File: config.mk
export PLATFORM = ihp-sg13g2
export DESIGN_NAME = frac_sad_select
export DESIGN_NICKNAME = d
export VERILOG_FILES = /design/src/rtl/frac_sad_select_pkg.sv /design/src/rtl/frac_sad_select_byte_sum_tree.sv /design/src/rtl/frac_sad_select.sv
export SDC_FILE = /design/constraint.sdc
export NUM_CORES = 2
export LEC_CHECK = 0
export BUFFER_PORTS_ARGS = -buffer_cell sg13g2_buf_2
export CAP_MARGIN = 0
export CELL_PAD_IN_SITES_DETAIL_PLACEMENT = 1
export CELL_PAD_IN_SITES_GLOBAL_PLACEMENT = 1
export CORE_UTILIZATION = 49
export DETAILED_ROUTE_END_ITERATION = 10
export PLACE_DENSITY_LB_ADDON = 0.1
export SLEW_MARGIN = 5
export SYNTH_ARGS = -nofsm -noshare
export SYNTH_HDL_FRONTEND = slang
export SYNTH_HIERARCHICAL = 1
export SYNTH_SLANG_ARGS = --single-unit
File: constraint.sdc
create_clock -name clk -period 7.7 [get_ports clk]
set_input_delay 0.385 -clock clk [delete_from_list [all_inputs] [get_ports clk]]
set_output_delay 0.385 -clock clk [all_outputs]
set_load 0.03 [all_outputs]
File: src/rtl/frac_sad_select_pkg.sv
// Shared constants, candidate indexing and FSM state type for the fractional SAD selector.
package frac_sad_select_pkg;

  localparam int NUM_CAND   = 15;
  localparam int NUM_ROWS   = 5;
  localparam int LINE_SUM_W = 12;
  localparam int H_ROW_W    = 112;
  localparam int F_ROW_W    = 56;

  localparam int ROW_UH = 0;
  localparam int ROW_UQ = 1;
  localparam int ROW_M  = 2;
  localparam int ROW_LQ = 3;
  localparam int ROW_LH = 4;

  localparam int KIND_H = 0;
  localparam int KIND_Q = 1;
  localparam int KIND_F = 2;

  typedef enum logic [1:0] {ACCUM, SEARCH, DONE} state_t;

  function automatic int cand_idx(input int row, input int kind);
    return row * 3 + kind;
  endfunction

endpackage

File: src/rtl/frac_sad_select_byte_sum_tree.sv
// Unsigned sum of NBYTES packed bytes; 14 x 255 still fits the 12-bit line-sum width.
module byte_sum_tree
  import frac_sad_select_pkg::*;
#(
  parameter int NBYTES = 14
) (
  input  logic [NBYTES*8-1:0]   bytes,
  output logic [LINE_SUM_W-1:0] sum
);

  always_comb begin
    sum = '0;
    for (int i = 0; i < NBYTES; i++)
      sum = sum + LINE_SUM_W'(bytes[i*8 +: 8]);
  end

endmodule

File: src/rtl/frac_sad_select.sv
// Accumulates 15 fractional-candidate SADs over LINES lines, then scans them
// one per cycle and reports the lowest-index minimum.
module frac_sad_select
  import frac_sad_select_pkg::*;
#(
  parameter int LINES = 8,
  parameter int ACC_W = 16
) (
  input  logic                 clk,
  input  logic                 rst,
  input  logic                 in_valid,
  output logic                 in_ready,
  input  logic [559:0]         diff_h,
  input  logic [559:0]         diff_q,
  input  logic [279:0]         diff_f,
  output logic                 out_valid,
  input  logic                 out_ready,
  output logic [3:0]           best_idx,
  output logic [ACC_W-1:0]     best_sad
);

  localparam int CNT_W = (LINES > 1) ? $clog2(LINES) : 1;

  state_t                                 state;
  logic [CNT_W-1:0]                       line_cnt;
  logic [3:0]                             scan_cnt;
  logic [NUM_CAND-1:0][ACC_W-1:0]         acc;
  logic [NUM_CAND-1:0][LINE_SUM_W-1:0]    linesum;

  for (genvar r = 0; r < NUM_ROWS; r++) begin : g_row
    logic [LINE_SUM_W-1:0] fsum;

    byte_sum_tree #(.NBYTES(14)) u_h (
      .bytes (diff_h[r*H_ROW_W +: H_ROW_W]),
      .sum   (linesum[cand_idx(r, KIND_H)])
    );
    byte_sum_tree #(.NBYTES(14)) u_q (
      .bytes (diff_q[r*H_ROW_W +: H_ROW_W]),
      .sum   (linesum[cand_idx(r, KIND_Q)])
    );
    byte_sum_tree #(.NBYTES(7)) u_f (
      .bytes (diff_f[r*F_ROW_W +: F_ROW_W]),
      .sum   (fsum)
    );
    // f carries 7 samples; doubling puts it on the same 14-sample scale as h/q
    assign linesum[cand_idx(r, KIND_F)] = fsum << 1;
  end

  assign in_ready = (state == ACCUM);

  always_ff @(posedge clk or posedge rst) begin
    if (rst) begin
      state     <= ACCUM;
      line_cnt  <= '0;
      scan_cnt  <= '0;
      acc       <= '0;
      out_valid <= 1'b0;
      best_idx  <= '0;
      best_sad  <= '0;
    end else begin
      case (state)
        ACCUM: if (in_valid) begin
          // Line 0 overwrites, so stale sums from the last block never leak in
          for (int k = 0; k < NUM_CAND; k++)
            acc[k] <= (line_cnt == '0) ? ACC_W'(linesum[k])
                                       : acc[k] + ACC_W'(linesum[k]);
          if (line_cnt == CNT_W'(LINES - 1)) begin
            line_cnt <= '0;
            scan_cnt <= '0;
            state    <= SEARCH;
          end else begin
            line_cnt <= line_cnt + 1'b1;
          end
        end
        SEARCH: begin
          if (scan_cnt == 4'd0) begin
            best_sad <= acc[0];
            best_idx <= 4'd0;
          end else if (acc[scan_cnt] < best_sad) begin
            best_sad <= acc[scan_cnt];
            best_idx <= scan_cnt;
          end
          if (scan_cnt == 4'(NUM_CAND - 1)) begin
            state     <= DONE;
            out_valid <= 1'b1;
          end else begin
            scan_cnt <= scan_cnt + 4'd1;
          end
        end
        DONE: if (out_ready) begin
          out_valid <= 1'b0;
          state     <= ACCUM;
        end
        default: state <= ACCUM;
      endcase
    end
  end

endmodule

File: ihp-sg13g2_excerpts/config.mk
# Excerpt of ihp-sg13g2/config.mk
# A value set with ?= is a default, which the design's own settings replace.
export DONT_USE_CELLS += \
sg13g2_lgcp_1 \
sg13g2_sighold \
sg13g2_slgcp_1 \
sg13g2_dfrbp_2
export IO_PLACER_V ?= Metal2
export IO_PLACER_H ?= Metal3
export CORE_MARGIN ?= 17.5
export PLACE_DENSITY ?= 0.65
export MIN_ROUTING_LAYER    ?= Metal2
export MAX_ROUTING_LAYER    ?= Metal5
File: ihp-sg13g2_excerpts/tech.lef
# Excerpt of ihp-sg13g2/lef/sg13g2_tech.lef
LAYER Metal1
  TYPE ROUTING ;
  DIRECTION HORIZONTAL ;
  PITCH 0.42 ;
  WIDTH 0.16 ;
END Metal1
LAYER Metal2
  TYPE ROUTING ;
  DIRECTION VERTICAL ;
  PITCH 0.48 ;
  WIDTH 0.20 ;
END Metal2
LAYER Metal3
  TYPE ROUTING ;
  DIRECTION HORIZONTAL ;
  PITCH 0.42 ;
  WIDTH 0.20 ;
END Metal3
LAYER Metal4
  TYPE ROUTING ;
  DIRECTION VERTICAL ;
  PITCH 0.48 ;
  WIDTH 0.20 ;
END Metal4
LAYER Metal5
  TYPE ROUTING ;
  DIRECTION HORIZONTAL ;
  PITCH 0.42 ;
  WIDTH 0.20 ;
END Metal5
# Excerpt of ihp-sg13g2/lef/sg13g2_stdcell.lef
SITE CoreSite
  CLASS CORE ;
  SIZE 0.48 BY 3.78 ;
END CoreSite
File: ihp-sg13g2_excerpts/setRC.tcl
# Excerpt of ihp-sg13g2/setRC.tcl
# Resistance in kohm and capacitance in pF, per um of wire. Final timing uses extracted values instead.
set_layer_rc -layer Metal2 -resistance 2.53519E-03 -capacitance 1.69121E-04
set_layer_rc -layer Metal3 -resistance 1.54329E-03 -capacitance 1.82832E-04
set_layer_rc -layer Metal4 -resistance 6.31424E-04 -capacitance 1.66454E-04
set_layer_rc -layer Metal5 -resistance 6.84051E-04 -capacitance 8.57431E-05
set_wire_rc -signal -resistance 2.07259E-03 -capacitance 1.73072E-04
set_wire_rc -clock -resistance 2.48603E-03 -capacitance 1.44812E-04
File: ihp-sg13g2_excerpts/cells.lib
/* An excerpt, not the whole library; the values are those that the flow read. It holds, for a
   selection of cell families, the type with the most instances after synthesis. Some cells of the
   worst setup path after layout are included. Some of that path's arcs have their delay table, in
   full. Where several tables fit an arc's edges, the slowest sets its delay; tables that set no
   delay on this path are left out. Further tables are examples, with their first few index points
   only. Everything else is left out. */
/* ihp-sg13g2/lib/sg13g2_stdcell_typ_1p20V_25C.lib */
library (sg13g2_stdcell_typ_1p20V_25C) {
  delay_model : table_lookup;
  capacitive_load_unit (1,pf);
  leakage_power_unit : "1pW";
  time_unit : "1ns";
  voltage_unit : "1V";
  nom_temperature : 25;
  nom_voltage : 1.2;
  operating_conditions (sg13g2_stdcell_typ_1p20V_25C) {
    process : 1;
    temperature : 25;
    voltage : 1.2;
  }
  power_lut_template (POWER_7x7ds1) {
    variable_1 : input_transition_time;
    variable_2 : total_output_net_capacitance;
  }
  lu_table_template (TIMING_DELAY_7x7ds1) {
    variable_1 : input_net_transition;
    variable_2 : total_output_net_capacitance;
  }
  cell (sg13g2_a22oi_1) {
    area : 10.8486;
    pin (Y) {
      direction : "output";
      function : "!((A1*A2)+(B1*B2))";
      max_capacitance : 0.3;
      timing () {
        related_pin : "B1";
        timing_sense : negative_unate;
        timing_type : combinational;
        when : "(A1 * !A2)";
        cell_fall (TIMING_DELAY_7x7ds1) {
          index_1 ("0.0186, 0.0966, 0.174, 0.3294, 0.6408, 1.263, 2.5074");
          index_2 ("0.001, 0.0234, 0.039, 0.0648, 0.108, 0.18, 0.3");
          values ( \
            "0.0392895, 0.132523, 0.196442, 0.30198, 0.478713, 0.772767, 1.26256", \
            "0.0650739, 0.169775, 0.234439, 0.340291, 0.517098, 0.811561, 1.30114", \
            "0.0807496, 0.201356, 0.269038, 0.376183, 0.553323, 0.847641, 1.33809", \
            "0.101953, 0.253105, 0.329126, 0.443632, 0.624518, 0.919581, 1.40981", \
            "0.129183, 0.333669, 0.427206, 0.559187, 0.756708, 1.06264, 1.55541", \
            "0.164868, 0.452975, 0.575339, 0.742205, 0.976654, 1.3183, 1.8381", \
            "0.213162, 0.613124, 0.787726, 1.0131, 1.31454, 1.73101, 2.32556" \
          );
        }
      }
    }
    pin (A1) {
      direction : "input";
      capacitance : 0.00310361;
    }
    pin (A2) {
      direction : "input";
      capacitance : 0.00309569;
    }
    pin (B1) {
      direction : "input";
      capacitance : 0.00303787;
    }
    pin (B2) {
      direction : "input";
      capacitance : 0.00301539;
    }
  }
  cell (sg13g2_nor2_1) {
    area : 7.2576;
    cell_leakage_power : 82.9235;
    pin (Y) {
      direction : "output";
      function : "!(A+B)";
      max_capacitance : 0.3;
    }
    pin (A) {
      direction : "input";
      capacitance : 0.00304068;
    }
    pin (B) {
      direction : "input";
      capacitance : 0.00291906;
    }
  }
  cell (sg13g2_nor3_2) {
    area : 16.3296;
    pin (Y) {
      direction : "output";
      function : "!(A+B+C)";
      max_capacitance : 0.6;
      timing () {
        related_pin : "B";
        timing_sense : negative_unate;
        timing_type : combinational;
        cell_rise (TIMING_DELAY_7x7ds1) {
          index_1 ("0.0186, 0.0966, 0.174, 0.3294, 0.6408, 1.263, 2.5074");
          index_2 ("0.001, 0.0468, 0.078, 0.1296, 0.216, 0.36, 0.6");
          values ( \
            "0.0646975, 0.269395, 0.406645, 0.633352, 1.01275, 1.64505, 2.69874", \
            "0.0892436, 0.298488, 0.43628, 0.663492, 1.04352, 1.67575, 2.72967", \
            "0.103805, 0.324675, 0.46273, 0.689967, 1.07028, 1.70316, 2.75697", \
            "0.121817, 0.374676, 0.516109, 0.744561, 1.12484, 1.75806, 2.81241", \
            "0.144463, 0.459076, 0.61494, 0.853322, 1.23753, 1.87139, 2.92623", \
            "0.178861, 0.584793, 0.771326, 1.04058, 1.44919, 2.09473, 3.1501", \
            "0.233236, 0.762208, 1.00207, 1.33103, 1.8054, 2.50736, 3.5984" \
          );
        }
      }
    }
    pin (A) {
      direction : "input";
      capacitance : 0.00575969;
    }
    pin (B) {
      direction : "input";
      capacitance : 0.0057518;
    }
    pin (C) {
      direction : "input";
      capacitance : 0.00557185;
    }
  }
  cell (sg13g2_o21ai_1) {
    area : 9.072;
    cell_leakage_power : 126.64;
    pin (Y) {
      direction : "output";
      function : "!((A1+A2)*B1)";
      max_capacitance : 0.3;
    }
    pin (A1) {
      direction : "input";
      capacitance : 0.00337155;
    }
    pin (A2) {
      direction : "input";
      capacitance : 0.0033406;
    }
    pin (B1) {
      direction : "input";
      capacitance : 0.00320963;
    }
  }
  cell (sg13g2_xnor2_1) {
    area : 14.5152;
    cell_leakage_power : 194.767;
    pin (Y) {
      direction : "output";
      function : "!(A^B)";
      max_capacitance : 0.3;
      timing () {
        related_pin : "B";
        timing_sense : positive_unate;
        timing_type : combinational;
        when : "A";
        cell_fall (TIMING_DELAY_7x7ds1) {
          index_1 ("0.0186, 0.0966, 0.174, 0.3294, 0.6408, 1.263, 2.5074");
          index_2 ("0.001, 0.0234, 0.039, 0.0648, 0.108, 0.18, 0.3");
          values ( \
            "0.0719399, 0.16319, 0.226812, 0.332832, 0.510714, 0.807499, 1.30246", \
            "0.103958, 0.197621, 0.261463, 0.36738, 0.544958, 0.841922, 1.3369", \
            "0.124748, 0.219568, 0.283388, 0.389361, 0.566959, 0.863857, 1.35867", \
            "0.154555, 0.252014, 0.315671, 0.421833, 0.598694, 0.895938, 1.39053", \
            "0.19492, 0.296388, 0.360298, 0.466335, 0.643191, 0.939194, 1.43381", \
            "0.244924, 0.354675, 0.419307, 0.524735, 0.701758, 0.997893, 1.49123", \
            "0.304219, 0.432399, 0.497355, 0.60497, 0.782212, 1.07803, 1.5721" \
          );
        }
      }
      timing () {
        related_pin : "B";
        timing_sense : non_unate;
        timing_type : combinational;
        cell_fall (TIMING_DELAY_7x7ds1) {
          index_1 ("0.0186, 0.0966, 0.174, 0.3294, 0.6408, 1.263, 2.5074");
          index_2 ("0.001, 0.0234, 0.039, 0.0648, 0.108, 0.18, 0.3");
          values ( \
            "0.0417193, 0.137047, 0.201079, 0.306714, 0.483506, 0.778165, 1.26886", \
            "0.0675306, 0.173567, 0.238452, 0.344595, 0.521668, 0.816716, 1.30723", \
            "0.0833229, 0.204682, 0.272579, 0.380088, 0.557519, 0.852631, 1.3439", \
            "0.103702, 0.256029, 0.332223, 0.44697, 0.62826, 0.924057, 1.41522", \
            "0.127592, 0.335639, 0.429565, 0.561897, 0.759877, 1.06631, 1.56026", \
            "0.154377, 0.452272, 0.576103, 0.743953, 0.978479, 1.3217, 1.84264", \
            "0.190643, 0.607598, 0.784516, 1.01205, 1.31491, 1.73413, 2.3301" \
          );
        }
      }
      internal_power () {
        related_pin : "B";
        rise_power (POWER_7x7ds1) {
          index_1 ("0.0186, 0.0966, 0.174");
          index_2 ("0.001, 0.0234, 0.039");
          values ( \
            "0.00795466, 0.0079216, 0.00774113", \
            "0.00761747, 0.00777512, 0.00773681", \
            "0.00762305, 0.00778906, 0.00773407" \
          );
        }
      }
    }
    pin (A) {
      direction : "input";
      capacitance : 0.00562179;
    }
    pin (B) {
      direction : "input";
      capacitance : 0.00508831;
    }
  }
}
### Word-level counts from Yosys, hierarchy flattened

Cells that the tools add are included.

| storage, ports and cells | value |
|---|---|
| register bits after elaboration | 270 |
| bits of input ports | 1404 |
| output and inout bits | 22 |

| operators by class | value |
|---|---|
| add/subtract/negate cells | 177 |
| $lt $le $gt $ge | 2 |
| eq/ne operators | 9 |
| muxes and demuxes | 34 |
| reduce and logical (&&, ||, !) cells | 11 |

Operators by type and width:

| kind | count |
|---|---|
| $add A12 B8 Y12 | 120 |
| $mux W16 | 18 |
| $add A11 B8 Y11 | 25 |
| $add A16 B12 Y16 | 15 |
| $add A8 B8 Y9 | 15 |
| $bmux W16 S4 | 1 |
| $mux W4 | 5 |
| $lt A16 B16 Y1 | 1 |
| $mux W2 | 4 |
| $ne A2 B2 Y1 const B | 4 |
| $pmux W4 S2 | 1 |
| $reduce_and A4 Y1 | 2 |
| $pmux W2 S3 | 1 |
| $reduce_bool A2 Y1 | 3 |
| $lt A4 B5 Y1 const B | 1 |
| $add A4 B1 Y4 const B | 1 |
| $eq A4 B4 Y1 const B | 1 |
| $logic_not A4 Y1 | 1 |
| $reduce_and A2 Y1 | 2 |
| $add A3 B1 Y3 const B | 1 |
| $eq A3 B3 Y1 const B | 1 |
| $logic_not A3 Y1 | 1 |
| $mux W3 | 1 |
| $reduce_and A3 Y1 | 1 |
| 6 further kinds | 7 |

### Longest topological paths before layout

| logic depth | value |
|---|---|
| depth after elaboration | 15 |
| mapped depth | 36 |
| depth with buffers taken out | 29 |

### By module

The synthesis kept the hierarchy.

Modules (own cells, without submodules):

| module | instances | cells an instance | area an instance (um^2) |
|---|---|---|---|
| byte_sum_tree (g_row[0].u_h ...) | 10 | 767 | 8118.3 |
| frac_sad_select | 1 | 3669 | 46542.0 |
| byte_sum_tree (g_row[0].u_f ...) | 5 | 444 | 4564.4 |

### Least setup slack after synthesis

OpenSTA, ideal clock, no wires.

| path | value |
|---|---|
| path type | in2reg |
| start point | input port diff_q[82] |
| end point | register acc[31] (netlist bit) |
| setup time | 0.122 ns |
| arrival | 4.232 ns |
| data required time | 7.578 ns |
| setup slack | 3.346 ns |
| stages on the path | 33 |
| path buffers | 4 |
| cell sequence | buf_2 xnor2_1 xnor2_1 o21ai_1 xor2_1 xnor2_1 nand2_1 a21oi_1 xnor2_1 xnor2_1 xnor2_1 a21oi_2 a21o_1 a221oi_1 buf_4 a21o_2 o21ai_1 and2_1 nor4_2 xnor2_1 buf_1 nand2_1 nor2b_1 nand2b_1 nor4_1 nor4_1 nor3_2 nand2_1 a21o_1 buf_2 and4_1 xnor2_1 nor2_1 |

RTL lines:

| element | RTL line | source |
|---|---|---|
| from (decl) | frac_sad_select.sv:14 | `input logic [559:0] diff_q,` |
| to (signal, indexed assignment) | frac_sad_select.sv:65 | `acc[k] <= (line_cnt == '0) ? ACC_W'(linesum[k])` |
| to (decl) | frac_sad_select.sv:27 | `logic [NUM_CAND-1:0][ACC_W-1:0] acc;` |

### Cells and area after synthesis, for the excerpt's cell types

Instances and area:

| library cell | count | area of all instances (um^2) |
|---|---|---|
| xnor2_1 | 1628 | 23630.7 |
| o21ai_1 | 1598 | 14497.1 |
| nor2_1 | 1414 | 10262.2 |
| a22oi_1 | 541 | 5869.1 |
| nor3_2 | 5 | 81.6 |
| other types (36) | 8373 | 96206.7 |
| total | 13559 | 150547.5 |

### Cell delays on the worst setup path of the routed design

Loads are pin plus wire capacitance. Wire resistance can move a delay away from a plain table lookup.

| launch | value |
|---|---|
| path type | in2reg |
| input arrival | 0.3850 ns |

Arc by arc:

| library cell | timing arc | edges | input wire delay (ns) | input slew (ns) | load (pF) | cell delay (ns) |
|---|---|---|---|---|---|---|
| buf_2 | A -> X | rise -> rise | 0.0000 | 0.0001 | 0.0150 | 0.0685 |
| xnor2_1 | A -> Y | rise -> rise | 0.0001 | 0.0402 | 0.0057 | 0.0958 |
| xnor2_1 | B -> Y | rise -> rise | 0.0000 | 0.0779 | 0.0419 | 0.3134 |
| or3_1 | A -> X | rise -> rise | 0.0018 | 0.3633 | 0.0130 | 0.2192 |
| a22oi_1 | B1 -> Y | rise -> fall | 0.0002 | 0.0687 | 0.0448 | 0.2437 |
| o21ai_1 | A2 -> Y | fall -> rise | 0.0016 | 0.2781 | 0.0158 | 0.2613 |
| and4_1 | D -> X | rise -> rise | 0.0001 | 0.2172 | 0.0228 | 0.2794 |
| nor2_2 | A -> Y | rise -> fall | 0.0003 | 0.1157 | 0.0125 | 0.0761 |
| xnor2_1 | B -> Y | fall -> rise | 0.0001 | 0.0637 | 0.0119 | 0.1306 |
| xnor2_1 | A -> Y | rise -> rise | 0.0001 | 0.1362 | 0.0259 | 0.2470 |
| xnor2_1 | A -> Y | rise -> rise | 0.0006 | 0.2383 | 0.0072 | 0.1574 |
| a21oi_2 | A1 -> Y | rise -> fall | 0.0000 | 0.1075 | 0.0088 | 0.0856 |
| [6 not listed] | -- | -- | -- | -- | -- | -- |
| xnor2_1 | B -> Y | rise -> fall | 0.0000 | 0.1150 | 0.0270 | 0.1960 |
| nand2_1 | B -> Y | fall -> rise | 0.0005 | 0.1910 | 0.0122 | 0.1209 |
| nor2b_1 | B_N -> Y | rise -> rise | 0.0001 | 0.0912 | 0.0100 | 0.1560 |
| nand2b_1 | B -> Y | rise -> fall | 0.0001 | 0.0999 | 0.0051 | 0.0816 |
| nor4_1 | D -> Y | fall -> rise | 0.0000 | 0.0501 | 0.0144 | 0.2424 |
| nor4_1 | A -> Y | rise -> fall | 0.0001 | 0.2994 | 0.0081 | 0.1433 |
| nor3_2 | B -> Y | fall -> rise | 0.0001 | 0.0958 | 0.0207 | 0.1790 |
| nand2_1 | B -> Y | rise -> fall | 0.0002 | 0.1631 | 0.0095 | 0.1173 |
| a21o_1 | A2 -> X | fall -> fall | 0.0001 | 0.0791 | 0.0248 | 0.1927 |
| and4_1 | C -> X | fall -> fall | 0.0003 | 0.0887 | 0.0066 | 0.1225 |
| xnor2_1 | B -> Y | fall -> fall | 0.0000 | 0.0339 | 0.0056 | 0.0972 |
| nor2_1 | B -> Y | fall -> rise | 0.0001 | 0.0555 | 0.0031 | 0.0594 |

| end of the path | value |
|---|---|
| arrival | 5.3792 ns |
| data required time | 7.8504 ns |
| setup slack | 2.4712 ns |

==> impl_results.md <==
* Mean Syn Cell Area at 11.1 µm²
* Worst hold stages at 2
* Antenna violations before repair at 1
* Via Count at 99,009
* Worst min path class: input pin to flip-flop
* Vias in the first global route at 96,686
* Clk sink count at 265
* Area grow syn2layout at 6.20%
* Slowest stage delay, CP at 0.41 ns
* RSZ-0062 raised after global routing: no
* Crit Path Category: input pin to flip-flop
* TNS Setup at 0 ns
* Antenna diodes at 0
* CP required at 7.85 ns
* DR DRC count at 0
* Worst-Margin Slew at 0.593 ns
* Max-fanout violation count at 0
* CP endpoint kind: flip-flop
* WP buf/inv at 1
* CP dominant cell by count: xnor2_1
* Hold path start: out_ready
* Post-CTS Setup Repair Bufs at 0
* Post-DRT Antenna Nets at 0
* Tot GR Track Use at 0.151
* Fin. Hold Viols at 0
* Outcome: complete, no violations
* Most frequent cells in the layout: xnor2_1, o21ai_1, buf_2
* Gpl congestion at 0.610
* Worst r2r dst: best_sad[12]$_DFFE_PP0P_
* # Taps at 0
* Post-Syn Instances at 13,549
* Site Rows at 146
* Hold Slack at 0.272 ns
* Clock skew at 0.00900 ns
* IO Count at 1,426
* Skew-Pair Late Insertion Delay at 0.28 ns
* Reg2reg path depth at 15
* First-pass GRT wire length at 653,000 µm
* WL per Instance at 30.1 µm
* R2r setup slk at 3.82 ns
* Critical Path Slowest Stage Cell: a221oi_1
* Vias per std cell at 6.89
* 1st-iter DRT viols at 6,875
* Core Region at 0.306 mm²
* Die Wd at 589 µm
* Final WL at 433,000 µm
* Final Cycle Share at 0.679
* Fin crit period at 5.23 ns
* Slew margin rel. at 0.764
* Netlist Area Pre-Place at 0.150 mm²
* CTS H-tree depth at 3
* Initial Util at 0.492
* Crit path launch type: input pin
* Reg-to-reg startpoint: scan_cnt[1]$_DFFE_PP0P_
* DR pass1 iterations at 5
* Layout cell share with drive strength beyond 1 at 0.120
* Family with the most delay on the worst path: simple AND/OR/NAND/NOR gates
* Post-CTS sizing at 0
* Max-cap violations at 0
* Detail Placement HPWL at 378,000 µm
* Crit path arrival time at 5.38 ns
* Pin count of the biggest net entering global routing at 9
* CTS tree: done
* Largest fanout on the critical path at 8
* Hold Path End: state[1]$_DFFE_PP0P_
* CTS max path bufs at 3
* Die area at 0.347 mm²
* Die height at 589 µm
* Clk Tree Root Cell: buf_16
* Fmax at 191 MHz
* Yosys Warn Count at 18
* Commonest non-fill, non-tap cell in the layout: xnor2_1
* Overflow after GRT at 0
* Syn Nets at 14,953
* Clock Pin Slew Worst Setup and Hold Paths at 0.02 ns
* Final count of pins violating max slew at 0
* Cts bufs inserted at 43
* Endpoints failing setup at 0
* Layout Nets at 15,777
* Buffers on Ports at 1,425
* Hold_buf cts at 0
routing by layer:
layer	up-vias	routed length [µm]	global-route usage
Metal1	49314	-	-
Metal2	46338	229000	0.384
Metal3	3315	176000	0.222
Metal4	42	26700	0.0123
Metal5	-	605	0.000497
registers in the layout, summed over array words and instances (netlist names):
| name | count |
|---|---|
| best_idx | 4 |
| out_valid | 1 |
| state | 2 |
| scan_cnt | 4 |
| acc | 235 |
| best_sad | 16 |
| line_cnt | 3 |
area by class of cell:
type	instances	area (µm²)
Sequential cell	265	13000
Timing Repair Buffer	1690	14900
Clock inverter	1	5.44
Clock buffer	50	2270
Multi-Input combinational cell	11802	127000
Inverter	571	3130
Fill cell	24062	146000
through the flow:
stage	area, µm²	instances	worst slack (ns)	util
after floorplan	150000	13549	2.63	-
after global placement	158000	14328	2.59	0.515
final	160000	14379	2.47	0.523
after CTS	160000	14379	2.64	0.523
after global routing	160000	14379	2.14	0.523
after detailed placement	158000	14328	2.35	0.515
worst max path at each step:
| stage | startpoint | to | slack, ns | depth (start not counted) |
|---|---|---|---|---|
| finish | diff_q[84] | acc[31]$_DFFE_PP0P_ | 2.47 | 30 |
| global route | diff_q[84] | acc[31]$_DFFE_PP0P_ | 2.14 | 30 |
| CTS | diff_q[84] | acc[31]$_DFFE_PP0P_ | 2.64 | 30 |
| detailed placement | diff_q[92] | acc[31]$_DFFE_PP0P_ | 2.35 | 30 |
| global placement | diff_q[193] | acc[79]$_DFFE_PP0P_ | 2.59 | 27 |
| floorplan | rst | acc[0]$_DFFE_PP0P_ | 2.63 | 1 |
Power is not shown: default switching activity piles up to over one toggle a cycle in this logic, so the estimate is an artifact.
